## config.mk

```make
export PLATFORM = asap7
export DESIGN_NAME = mult_div_unit_flat
export DESIGN_NICKNAME = d
export VERILOG_FILES = /design/src/rtl/mult_div_unit_if.sv /design/src/rtl/mult_div_unit.sv /design/src/flat_wrapper.sv
export SDC_FILE = /design/constraint.sdc
export NUM_CORES = 1
export LEC_CHECK = 0
export ABC_AREA = 1
export BUFFER_PORTS_ARGS = -buffer_cell BUFx2_ASAP7_75t_R
export CORE_UTILIZATION = 30
export CORNER = TC
export CTS_CLUSTER_DIAMETER = 20
export DETAILED_ROUTE_END_ITERATION = 8
export SYNTH_ARGS = -nofsm -noshare
export SYNTH_HDL_FRONTEND = slang
export SYNTH_SLANG_ARGS = --single-unit
```

## constraint.sdc

```tcl
# times in ps, capacitances in fF
create_clock -name clk -period 570 [get_ports clk]
set_input_delay 28.5 -clock clk [delete_from_list [all_inputs] [get_ports clk]]
set_output_delay 28.5 -clock clk [all_outputs]
set_load 2 [all_outputs]
```

## src/rtl/mult_div_unit_if.sv

```systemverilog
// Request/result bundle between the EX stage and the multiply/divide unit.
//   start, alu_control, op_a, op_b, mthi, mtlo : issue side (master drives)
//   busy, hi, lo                                : unit state (slave drives)
interface mult_div_unit_if #(
  parameter int unsigned DATA_WIDTH = 32
);
  logic                  start;
  logic [3:0]            alu_control;
  logic [DATA_WIDTH-1:0] op_a;
  logic [DATA_WIDTH-1:0] op_b;
  logic                  mthi;
  logic                  mtlo;
  logic                  busy;
  logic [DATA_WIDTH-1:0] hi;
  logic [DATA_WIDTH-1:0] lo;

  modport master (
    output start, alu_control, op_a, op_b, mthi, mtlo,
    input  busy, hi, lo
  );

  modport slave (
    input  start, alu_control, op_a, op_b, mthi, mtlo,
    output busy, hi, lo
  );
endinterface

```

## src/rtl/mult_div_unit.sv

```systemverilog
// Iterative radix-2 multiply/divide unit with architectural HI/LO registers.
// Ports:
//   clk    rising-edge clock
//   reset  asynchronous, active-high reset
//   bus    slave side of mult_div_unit_if:
//            start/alu_control/op_a/op_b/mthi/mtlo in, busy/hi/lo out
// alu_control: 1000 DIV, 1001 DIVU, 1010 MULT, 1011 MULTU; other codes ignored.
// Accept at edge E0, result written to HI/LO at E0+DATA_WIDTH+1, busy high between.
module mult_div_unit #(
  parameter int unsigned DATA_WIDTH = 32
) (
  input  logic            clk,
  input  logic            reset,
  mult_div_unit_if.slave  bus
);

  localparam int unsigned W     = DATA_WIDTH;
  localparam int unsigned DW    = 2 * DATA_WIDTH;
  localparam int unsigned CNT_W = $clog2(DATA_WIDTH);

  typedef enum logic [1:0] {
    IDLE = 2'd0,
    RUN  = 2'd1,
    DONE = 2'd2
  } state_t;

  state_t            state_q, state_d;
  logic              busy_q, busy_d;
  logic [CNT_W-1:0]  cnt_q, cnt_d;
  logic [DW-1:0]     acc_q, acc_d;      // mult: {partial, multiplier}; div: {remainder, quotient}
  logic [W-1:0]      opb_q, opb_d;      // magnitude of op_b
  logic [W-1:0]      rawa_q, rawa_d;    // raw dividend, returned in HI on divide by zero
  logic              is_mult_q, is_mult_d;
  logic              neg_res_q, neg_res_d;
  logic              neg_a_q, neg_a_d;
  logic              dz_q, dz_d;
  logic [W-1:0]      hi_q, hi_d;
  logic [W-1:0]      lo_q, lo_d;

  // Issue-side decode and operand magnitudes
  logic          md_op;
  logic          is_signed;
  logic          a_neg, b_neg;
  logic [W-1:0]  mag_a, mag_b;

  assign md_op     = (bus.alu_control[3:2] == 2'b10);
  assign is_signed = ~bus.alu_control[0];
  assign a_neg     = is_signed & bus.op_a[W-1];
  assign b_neg     = is_signed & bus.op_b[W-1];
  assign mag_a     = a_neg ? (W'(0) - bus.op_a) : bus.op_a;
  assign mag_b     = b_neg ? (W'(0) - bus.op_b) : bus.op_b;

  // One shift-add multiply step: add multiplicand on LSB, shift accumulator right
  logic [W:0]    mult_sum;
  logic [DW-1:0] mult_next;

  assign mult_sum  = {1'b0, acc_q[DW-1:W]} + (acc_q[0] ? {1'b0, opb_q} : (W+1)'(0));
  assign mult_next = {mult_sum, acc_q[W-1:1]};

  // One restoring divide step: shift next dividend bit into remainder, subtract if it fits
  logic [W:0]    div_shift;
  logic [W:0]    div_diff;
  logic          div_ge;
  logic [W-1:0]  div_rem;
  logic [DW-1:0] div_next;

  assign div_shift = acc_q[DW-1:W-1];
  assign div_diff  = div_shift - {1'b0, opb_q};
  assign div_ge    = (div_shift >= {1'b0, opb_q});
  assign div_rem   = div_ge ? div_diff[W-1:0] : div_shift[W-1:0];
  assign div_next  = {div_rem, acc_q[W-2:0], div_ge};

  // Sign-corrected results
  logic [DW-1:0] prod_fix;
  logic [W-1:0]  quo_fix, rem_fix;

  assign prod_fix = neg_res_q ? (DW'(0) - acc_q) : acc_q;
  assign quo_fix  = neg_res_q ? (W'(0) - acc_q[W-1:0]) : acc_q[W-1:0];
  assign rem_fix  = neg_a_q ? (W'(0) - acc_q[DW-1:W]) : acc_q[DW-1:W];

  // Next-state and datapath update
  always_comb begin
    state_d   = state_q;
    cnt_d     = cnt_q;
    acc_d     = acc_q;
    opb_d     = opb_q;
    rawa_d    = rawa_q;
    is_mult_d = is_mult_q;
    neg_res_d = neg_res_q;
    neg_a_d   = neg_a_q;
    dz_d      = dz_q;
    hi_d      = hi_q;
    lo_d      = lo_q;

    unique case (state_q)
      IDLE: begin
        if (bus.start) begin
          if (md_op) begin
            // mult/div wins over a simultaneous mthi/mtlo
            state_d   = RUN;
            cnt_d     = '0;
            acc_d     = {W'(0), mag_a};
            opb_d     = mag_b;
            rawa_d    = bus.op_a;
            is_mult_d = bus.alu_control[1];
            neg_res_d = a_neg ^ b_neg;
            neg_a_d   = a_neg;
            dz_d      = (bus.op_b == W'(0));
          end else begin
            if (bus.mthi) hi_d = bus.op_a;
            if (bus.mtlo) lo_d = bus.op_a;
          end
        end
      end
      RUN: begin
        acc_d = is_mult_q ? mult_next : div_next;
        cnt_d = cnt_q + CNT_W'(1);
        if (cnt_q == CNT_W'(W - 1)) state_d = DONE;
      end
      DONE: begin
        state_d = IDLE;
        if (is_mult_q) begin
          hi_d = prod_fix[DW-1:W];
          lo_d = prod_fix[W-1:0];
        end else if (dz_q) begin
          hi_d = rawa_q;
          lo_d = '1;
        end else begin
          hi_d = rem_fix;
          lo_d = quo_fix;
        end
      end
      default: state_d = IDLE;
    endcase
  end

  assign busy_d = (state_d != IDLE);

  // State and datapath registers
  always_ff @(posedge clk or posedge reset) begin
    if (reset) begin
      state_q   <= IDLE;
      busy_q    <= 1'b0;
      cnt_q     <= '0;
      acc_q     <= '0;
      opb_q     <= '0;
      rawa_q    <= '0;
      is_mult_q <= 1'b0;
      neg_res_q <= 1'b0;
      neg_a_q   <= 1'b0;
      dz_q      <= 1'b0;
      hi_q      <= '0;
      lo_q      <= '0;
    end else begin
      state_q   <= state_d;
      busy_q    <= busy_d;
      cnt_q     <= cnt_d;
      acc_q     <= acc_d;
      opb_q     <= opb_d;
      rawa_q    <= rawa_d;
      is_mult_q <= is_mult_d;
      neg_res_q <= neg_res_d;
      neg_a_q   <= neg_a_d;
      dz_q      <= dz_d;
      hi_q      <= hi_d;
      lo_q      <= lo_d;
    end
  end

  assign bus.busy = busy_q;
  assign bus.hi   = hi_q;
  assign bus.lo   = lo_q;

endmodule

```

## src/flat_wrapper.sv

```systemverilog
// flat-port wrapper written by rule: the top's interface ports become plain ports
module mult_div_unit_flat 
#(
  parameter int unsigned DATA_WIDTH = 32
)
  (clk, reset, bus_start, bus_alu_control, bus_op_a, bus_op_b, bus_mthi, bus_mtlo, bus_busy, bus_hi, bus_lo);
  mult_div_unit_if #(.DATA_WIDTH(DATA_WIDTH)) bus_i ();
  input  logic clk;
  input  logic reset;
  input wire logic [$bits(bus_i.start)-1:0] bus_start;
  input wire logic [$bits(bus_i.alu_control)-1:0] bus_alu_control;
  input wire logic [$bits(bus_i.op_a)-1:0] bus_op_a;
  input wire logic [$bits(bus_i.op_b)-1:0] bus_op_b;
  input wire logic [$bits(bus_i.mthi)-1:0] bus_mthi;
  input wire logic [$bits(bus_i.mtlo)-1:0] bus_mtlo;
  output wire logic [$bits(bus_i.busy)-1:0] bus_busy;
  output wire logic [$bits(bus_i.hi)-1:0] bus_hi;
  output wire logic [$bits(bus_i.lo)-1:0] bus_lo;
  assign bus_i.start = bus_start;
  assign bus_i.alu_control = bus_alu_control;
  assign bus_i.op_a = bus_op_a;
  assign bus_i.op_b = bus_op_b;
  assign bus_i.mthi = bus_mthi;
  assign bus_i.mtlo = bus_mtlo;
  assign bus_busy = bus_i.busy;
  assign bus_hi = bus_i.hi;
  assign bus_lo = bus_i.lo;
  mult_div_unit #(.DATA_WIDTH(DATA_WIDTH)) u_core (.clk(clk), .reset(reset), .bus(bus_i));
endmodule
```

==> results of run 1 <==
==> Yosys cell counts, types with 4 or more instances <==
cell type      n
AOI21x1      239
OAI22x1       13
OR5x1          4
INVx2         23
OR3x1         36
AND4x1        23
OA22x2        33
AO221x1       12
BUFx6f        24
NOR2x2        15
INVx1        371
OR4x1          8
XNOR2x2       30
AOI22x1       14
AO21x1       347
XNOR2x1        8
BUFx3         19
AND2x2       110
OA211x2       11
NOR2x1       391
AOI211x1       8
AND2x4         4
NAND3x1       32
INVx3          5
BUFx4f        10
NOR3x1        15
AO32x1         6
OAI21x1      274
OA21x2        79
DFFASRHQNx1  204
XOR2x2       129
BUFx2        125
NAND2x1      322
NAND2x2       17
AND3x1        94
OR2x2         14
==> how the worst max path moves through the flow <==
stage                     cells after the start  slack (ps)          endpoint              from
after global routing                         13          72  u_core.acc_q[60]   u_core.acc_q[0]
final                                        13          78  u_core.acc_q[60]   u_core.acc_q[0]
after CTS                                    14          95  u_core.acc_q[40]  u_core.acc_q[32]
after global placement                       14          95  u_core.acc_q[44]  u_core.acc_q[32]
after detailed placement                     14          93  u_core.acc_q[40]  u_core.acc_q[32]
after floorplan                              15         156  u_core.acc_q[57]   u_core.acc_q[0]
==> through the flow <==
stage / cells / util / power (mW) / instance area (um2) / worst slack, ps
2_1_floorplan: 3290 / - / 4.84 / 362 / 156
3_3_place_gp: 3619 / 0.318 / 5.39 / 371 / 95.0
3_5_place_dp: 3619 / 0.318 / 5.41 / 371 / 92.6
4_1_cts: 3775 / 0.331 / 5.81 / 387 / 94.6
5_1_grt: 3778 / 0.332 / 6.05 / 388 / 71.5
6_report: 3778 / 0.332 / 5.84 / 388 / 77.6
==> layer usage <==
metal  vias up  part of all wire  wire length (um)  GRT usage
M4         123              0.13              1370     0.0316
M3        2048              0.46              5090      0.191
M1       10600                 -                 -          -
M5           2             0.015               164    0.00954
M6           0           0.00064                 7   0.000611
M2       16300              0.39              4320      0.244
M7           -                 0                 0          0
==> power by group through the flow <==
stage / logic, mW / registers [mW] / clock network (mW)
floorplan: 3.94 / 0.902 / 0
global placement: 4.30 / 1.08 / 0
detailed placement: 4.32 / 1.09 / 0
CTS: 4.36 / 1.08 / 0.372
global route: 4.57 / 1.10 / 0.386
finish: 4.39 / 1.08 / 0.369
==> state kept, by name, summed over array words and instances (netlist names) <==
| register | cells |
|---|---|
| u_core.neg_res_q | 1 |
| u_core.state_q | 2 |
| u_core.cnt_q | 5 |
| u_core.opb_q | 32 |
| u_core.is_mult_q | 1 |
| u_core.bus.lo | 32 |
| u_core.rawa_q | 32 |
| u_core.neg_a_q | 1 |
| u_core.bus.hi | 32 |
| u_core.dz_q | 1 |
| u_core.bus.busy | 1 |
| u_core.acc_q | 64 |
==> final cells by class <==
cell class                      instances  area [um2]
Timing Repair Buffer                  328        25.8
Sequential cell                       204        77.3
Fill cell                            5785         779
Clock buffer                           19        5.00
Inverter                              400        18.2
Tie cell                              204        8.92
Tap cell                              316        9.21
Multi-Input combinational cell       2300         242
Clock inverter                          7        1.11
==> timing repair <==
action                                  in CTS  in global routing
endpoints found under the setup margin       0                  0
hold endpoints to repair                   162                 15
hold buffers                               130                  1
==> worst max-delay path, cell delays in order, from the launching register on <==
cell	delay (ps)
DFFASRHQNx1	75
BUFx6f	39
NOR2x1	51
XOR2x2	51
NAND2x1	23
NOR2x1	28
AND2x2	26
INVx1	9
AOI21x1	30
AOI21x1	22
AND2x2	26
NOR2x1	13
OAI21x1	12
NAND2x1	15
==> logic make-up (layout without fill, tap and decap cells) <==
group,after synthesis,after routing
flip-flops,204,204
buffers and inverters,582,754
adder cells (fa/ha/maj),4,4
XOR/XNOR,169,169
AO/OA/AOI/OAI,1038,1038
other,1,204
AND/OR/NAND/NOR,1089,1089
==> flow_summary.toml, run 1 <==
[status]
status = "finished clean"

[clocking]
cts_tree = "built"
cts_max_level = 1
cts_buffers = 15
cts.clk_slew.worst_paths_ps = 17
cts-resized-gates = 0
cts_root_buf = "BUFx8"
cts_num_sinks = 204
postCtsSetupBuffers = 0
clk_latency_ps = 90
cts_buffer_depth = 3

[power_and_ir_drop]
p_int_mw = 2.73
pwr-share-seq = 0.185
leakage_nw = 266
powerDensity_mw_per_mm2 = 15100
p_switching_mw = 3.10
comb_power_share = 0.752
power_frac_clock = 0.063
ir_drop_v = 0.00485
switching_share = 0.532

[die]
start_util = 0.303
pin_count = 138
placementRows = 126
dieArea_mm2 = 0.00132
coreArea_mm2 = 0.00117
die_w_um = 36.3
die_h_um = 36.3

[sta]
finClkSkew_ps = 9.79
grt_setup_unrepaired = "no"
fmax_mhz = 2030
report.final.hold_viol_count = 0
slew_viol_final = 0
tns_ps = 0
whs_ps = 2.49
post-route-period-util = 0.864
tightest_slew_ps = 251
relSlewSlack = 0.215
finalSetupViolCount = 0
min_period_ps = 492

[setup_path]
arrival_ps = 557
start_kind = "flop"
crit_type = "reg -> reg"
path_max_fanout = 46
r2r-end = "u_core.acc_q[60]"
reg2reg_slack_ps = 78
r2r-start = "u_core.acc_q[0]"
rr_worst_depth = 13
critPathRequiredTime_ps = 634
worstSetupEndpointType = "flop"

[yosys]
netlist_area_um2 = 353
yosysSeqAreaShare = 0.219
synth_top_area_share = 0.219
synth_comb_area_leader = "compound AO/OA/AOI/OAI gates"
synth-simple-area-share = 0.287
synth_fa_ha_area_frac = 0.00190
synthCells = 3087
synthArstFlopShare = 1.00
synth-seq-cells = 204
synth-xor-area-share = 0.0771
ys_dominant_reg_cell = "DFFASRHQNx1"
synth_top_area_cell = "DFFASRHQNx1"
ys_types = 49
synth_compound_area_frac = 0.318
ys_top_cells_by_area = "DFFASRHQNx1, NOR2x1, OAI21x1"
yosys_warnings = 1
syn_area_per_cell_um2 = 0.115

[routing]
first_pass_iters = 5
vias = 29100
wl_per_cell_um = 2.90
drt_iter0_drc = 554
routed_wl_um = 10900
drc = 0
ant_nets = 0
vias_per_cell = 7.71

[cells_and_area]
final_nets = 3528
insertedDiodeCount = 0
layout_common_cells = "NOR2x1, INVx1, AO21x1"
final_common_cell = "NOR2x1"
area_growth_pct = 9.62
drive_gt1_frac = 0.241

[global_route]
grt_max_degree = 110
grt.overflow.total = 0
grt_pass1_wl_um = 15900
grt_pass1_vias = 25400
grt_use_total = 0.0978

[worst_hold_path]
hp-class = "in -> async"

[run]
timing.max_cap.violations = 0

[placed_design]
dp_hpwl_um = 8670
place_congestion = 0.614
io_buffers = 137
No activity file was read; power rests on OpenSTA's default activity.
==> run 2: changes to the inputs <==
- RECOVER_POWER: default -> 25
==> flow_summary.toml, run 2 (same netlist as run 1, synthesis figures left out) <==
[worst_hold_path]
min-delay-start = "bus_op_a[24]"
hp-class = "in -> reg"

[global_route]
grt_pass1_wl_um = 15900
grt_pass1_vias = 25400
grt_use_total = 0.0978
grt.overflow.total = 0
grt_max_degree = 110

[setup_path]
start_kind = "flop"
crit_path_start = "u_core.acc_q[32]"
path_max_fanout = 11
arrival_ps = 552
crit_type = "reg -> reg"
critPathRequiredTime_ps = 637
worstSetupEndpointType = "flop"
r2r-start = "u_core.acc_q[32]"

[cells_and_area]
final_nets = 3528
final_common_cell = "NOR2x1"
seq_area_um2 = 77.3
nFillCells = 5786
final_area_um2 = 387
multi_input_area_um2 = 242
layout_common_cells = "NOR2x1, INVx1, AO21x1"
drive_gt1_frac = 0.241
insertedDiodeCount = 0
regMostFlops = "u_core.acc_q"
area_growth_pct = 9.49
largest_register_ffs = 64

[sta]
fmax_mhz = 2060
finClkSkew_ps = 9.84
finalSetupViolCount = 0
grt_setup_unrepaired = "no"
min_period_ps = 486
tightest_slew_ps = 347
slew_viol_final = 40
tns_ps = 0
post-route-period-util = 0.852
report.final.hold_viol_count = 0
relSlewSlack = -0.0847

[routing]
ant_nets = 0
drc = 0
first_pass_iters = 4
drt_iter0_drc = 518
vias_per_cell = 7.70
wl_per_cell_um = 2.90
routed_wl_um = 11000
vias = 29100

[clocking]
cts_buffer_depth = 3
clk_latency_ps = 91
cts_buffers = 15
cts_num_sinks = 204
cts-resized-gates = 0
cts_root_buf = "BUFx8"
cts.clk_slew.worst_paths_ps = 20
cts_tree = "built"
cts_max_level = 1

[status]
status = "finished, violations left"
violations = "slew limit"

[placed_design]
place_area_um2 = 371
place_congestion = 0.614
dp_hpwl_um = 8670
io_buffers = 137

[power_and_ir_drop]
power_frac_clock = 0.063
p_int_mw = 2.73
leakage_nw = 266
comb_power_share = 0.752
pwr-share-seq = 0.185
p_switching_mw = 3.10
switching_share = 0.532
ir_drop_v = 0.00487
powerDensity_mw_per_mm2 = 15100

[die]
dieArea_mm2 = 0.00132
coreArea_mm2 = 0.00117
placementRows = 126
pin_count = 138
die_h_um = 36.3
die_w_um = 36.3
start_util = 0.303

[run]
timing.max_cap.violations = 0
[run 2: changes by cell type in the layout (fill, tap and decap cells not counted)]
cell and delta:
INVx1 +1, BUFx2 +3, BUFx24 -1, BUFx3 -2
INVx6 -1
[run 2: power groups by stage]
stage / clock network [mW] / logic (mW) / registers, mW
2_1_floorplan: 0 / 3.94 / 0.902
3_3_place_gp: 0 / 4.30 / 1.08
3_5_place_dp: 0 / 4.32 / 1.09
4_1_cts: 0.372 / 4.36 / 1.08
5_1_grt: 0.386 / 4.57 / 1.10
6_report: 0.370 / 4.39 / 1.08
[run 2: area by class of cell]
class / instances / share of cell area
timing repair buffer: 328 / 0.0657
tie: 204 / 0.0231
tap: 316 / 0.0238
sequential: 204 / 0.200
multi-input combinational: 2300 / 0.625
clock buffer: 19 / 0.0129
clock inverter: 7 / 0.00286
inverter: 400 / 0.0468
[run 2: per-layer routing]
metal | global-route usage | vias up | wire length [um]
M1 | - | 10600 | -
M2 | 0.244 | 16300 | 4320
M3 | 0.191 | 1994 | 5090
M4 | 0.0316 | 137 | 1380
M5 | 0.00954 | 6 | 166
M6 | 0.000611 | 0 | 9
M7 | 0 | - | 0
[run 2: final timing paths]
kind	endpoint	slack, ps	depth (start not counted)
worst max-delay path	u_core.acc_q[40]	84	14
worst min-delay path	u_core.acc_q[24]	4	5
worst max register to register	u_core.acc_q[40]	84	14
worst min register to register	u_core.bus.lo[15]	57	1
max in group asynchronous	u_core.acc_q[36]	192	7
min in group asynchronous	u_core.acc_q[62]	34	5
[run 2: stage by stage]
step	instances	total power [mW]	setup slack, ps	util	hold slack, ps
6_report	3778	5.84	84.4	0.332	3.59
2_1_floorplan	3290	4.84	156	-	36.3
4_1_cts	3775	5.81	94.6	0.331	0.285
3_5_place_dp	3619	5.41	92.6	0.318	55.2
5_1_grt	3778	6.05	71.5	0.332	1.44
3_3_place_gp	3619	5.39	95.0	0.318	55.2
[run 2: worst max-delay path, cell delays in order, from the launching register on]
cell	delay (ps)
DFFASRHQNx1	107
INVx3	29
NAND2x1	19
NAND2x1	14
AOI21x1	25
OAI21x1	30
NAND2x2	24
INVx1	13
OAI21x1	15
NAND2x1	12
AOI21x1	64
BUFx3	55
AO21x1	26
OAI21x1	13
OAI21x1	9
[run 2: repair_timing]
action / 4_1_cts / 5_1_grt
hold endpoints to repair: 162 / 15
hold buffers: 130 / 1
setup buffers: 0 / 0
==> run 3: changes to the inputs <==
- MAX_ROUTING_LAYER: default -> M5
==> flow_summary.toml, run 3 (same netlist as run 1, synthesis figures left out) <==
[status]
status = "finished, violations left"
violations = "slew limit"

[sta]
grt_setup_unrepaired = "no"
whs_ps = 0.498
setup_slack_ps = 82.3
min_period_ps = 488
finalSetupViolCount = 0
finClkSkew_ps = 9.50
tns_ps = 0
post-route-period-util = 0.856
relSlewSlack = -0.00987
tightest_slew_ps = 323
report.final.hold_viol_count = 0
slew_viol_final = 13
fmax_mhz = 2050

[global_route]
grt.overflow.total = 0
grt_pass1_vias = 25000
grt_pass1_wl_um = 15700
grt_use_total = 0.126
grt_max_degree = 110

[setup_path]
critPathRequiredTime_ps = 638
crit_type = "reg -> reg"
path_max_fanout = 11
arrival_ps = 556
start_kind = "flop"
worstSetupEndpointType = "flop"

[cells_and_area]
final_nets = 3529
largest_register_ffs = 64
final_area_um2 = 387
fin_util = 0.332
nFillCells = 5759
area_growth_pct = 9.57
drive_gt1_frac = 0.241
regMostFlops = "u_core.acc_q"
layout_common_cells = "NOR2x1, INVx1, AO21x1"
final_common_cell = "NOR2x1"
insertedDiodeCount = 0

[power_and_ir_drop]
comb_power_share = 0.752
ir_drop_v = 0.00561
power_frac_clock = 0.064
leakage_nw = 266
p_int_mw = 2.74
p_switching_mw = 3.11
powerDensity_mw_per_mm2 = 15100
pwr-share-seq = 0.184
switching_share = 0.531

[routing]
wl_per_cell_um = 2.90
vias = 29000
vias_per_cell = 7.67
drc = 0
drt_iter0_drc = 528
m4WireLength_um = 1290
first_pass_iters = 4
routed_wl_um = 10900
drt-m2-wl_um = 4430
m3_length_um = 5050
ant_nets = 0

[placed_design]
io_buffers = 137
dp_hpwl_um = 8610
place_area_um2 = 371
place_ws_ps = 87.6
place_congestion = 0.696

[clocking]
cts_num_sinks = 204
cts_root_buf = "BUFx8"
cts.clk_slew.worst_paths_ps = 15
cts-resized-gates = 0
cts_max_level = 1
cts_buffers = 15
cts_buffer_depth = 3
clk_latency_ps = 93
cts_tree = "built"

[worst_hold_path]
hp-class = "in -> reg"

[die]
placementRows = 126
dieArea_mm2 = 0.00132
start_util = 0.303
die_w_um = 36.3
pin_count = 138
coreArea_mm2 = 0.00117
die_h_um = 36.3

[run]
timing.max_cap.violations = 0
[run 3: cell types whose count changed in the layout (fill, tap and decap cells not counted), sizes merged]
cell and change:
INV -1, BUF +1
[run 3: cell type report]
class | count | area [um2] | area share
tie cells | 204 | 8.92 | 0.0230
repair buffers | 329 | 25.6 | 0.0662
clock inverters | 6 | 1.09 | 0.00282
well taps | 316 | 9.21 | 0.0238
inverters | 400 | 18.2 | 0.0470
clock buffers | 19 | 5.03 | 0.0130
multi-input cells | 2300 | 242 | 0.625
flip-flops and latches | 204 | 77.3 | 0.200
[run 3: per-layer routing]
metal | part of all wire | track usage
M2 | 0.41 | 0.243
M3 | 0.46 | 0.189
M4 | 0.12 | 0.0309
M5 | 0.016 | 0.00963
M6 | 0 | -
M7 | 0 | -
[run 3: path summary, 6_finish.rpt]
kind | depth (start not counted) | endpoint | start | slack [ps]
max | 14 | u_core.acc_q[44] | u_core.acc_q[32] | 82
min | 4 | u_core.opb_q[31] | bus_alu_control[0] | 0.5
max reg2reg | 14 | u_core.acc_q[44] | u_core.acc_q[32] | 82
min reg2reg | 1 | u_core.bus.lo[15] | u_core.bus.lo[15] | 56
max in group asynchronous | 7 | u_core.rawa_q[6] | reset | 203
min in group asynchronous | 5 | u_core.acc_q[58] | reset | 38
[run 3: stage by stage]
stage,std cells,total power [mW]
after floorplan,3290,4.84
after global placement,3619,5.39
after detailed placement,3619,5.41
after CTS,3775,5.81
after global routing,3778,6.05
final,3778,5.84
[run 3: repair_timing]
| item | 4_1_cts | 5_1_grt |
|---|---|---|
| endpoints found under the setup margin | 0 | 0 |
| endpoints found under the hold margin | 179 | 0 |
| hold buffers | 131 | 0 |
| setup buffers | 0 | 0 |
[run 3: power by group through the flow]
stage               logic, mW  registers (mW)  clock network (mW)
floorplan                3.94           0.902                   0
finish                   4.40            1.07               0.375
global route             4.57            1.09               0.390
global placement         4.31            1.08                   0
CTS                      4.37            1.07               0.376
detailed placement       4.32            1.08                   0
[run 3: worst max-delay path: stages, from the launching register on]
cell         delay (ps)
DFFASRHQNx1         108
INVx3                30
NAND2x1              20
NAND2x1              14
AOI21x1              24
OAI21x1              32
NAND2x2              25
INVx1                13
OAI21x1              14
NAND2x1              12
AOI21x1              63
BUFx3                55
AO21x1               26
OAI21x1              13
OAI21x1               9
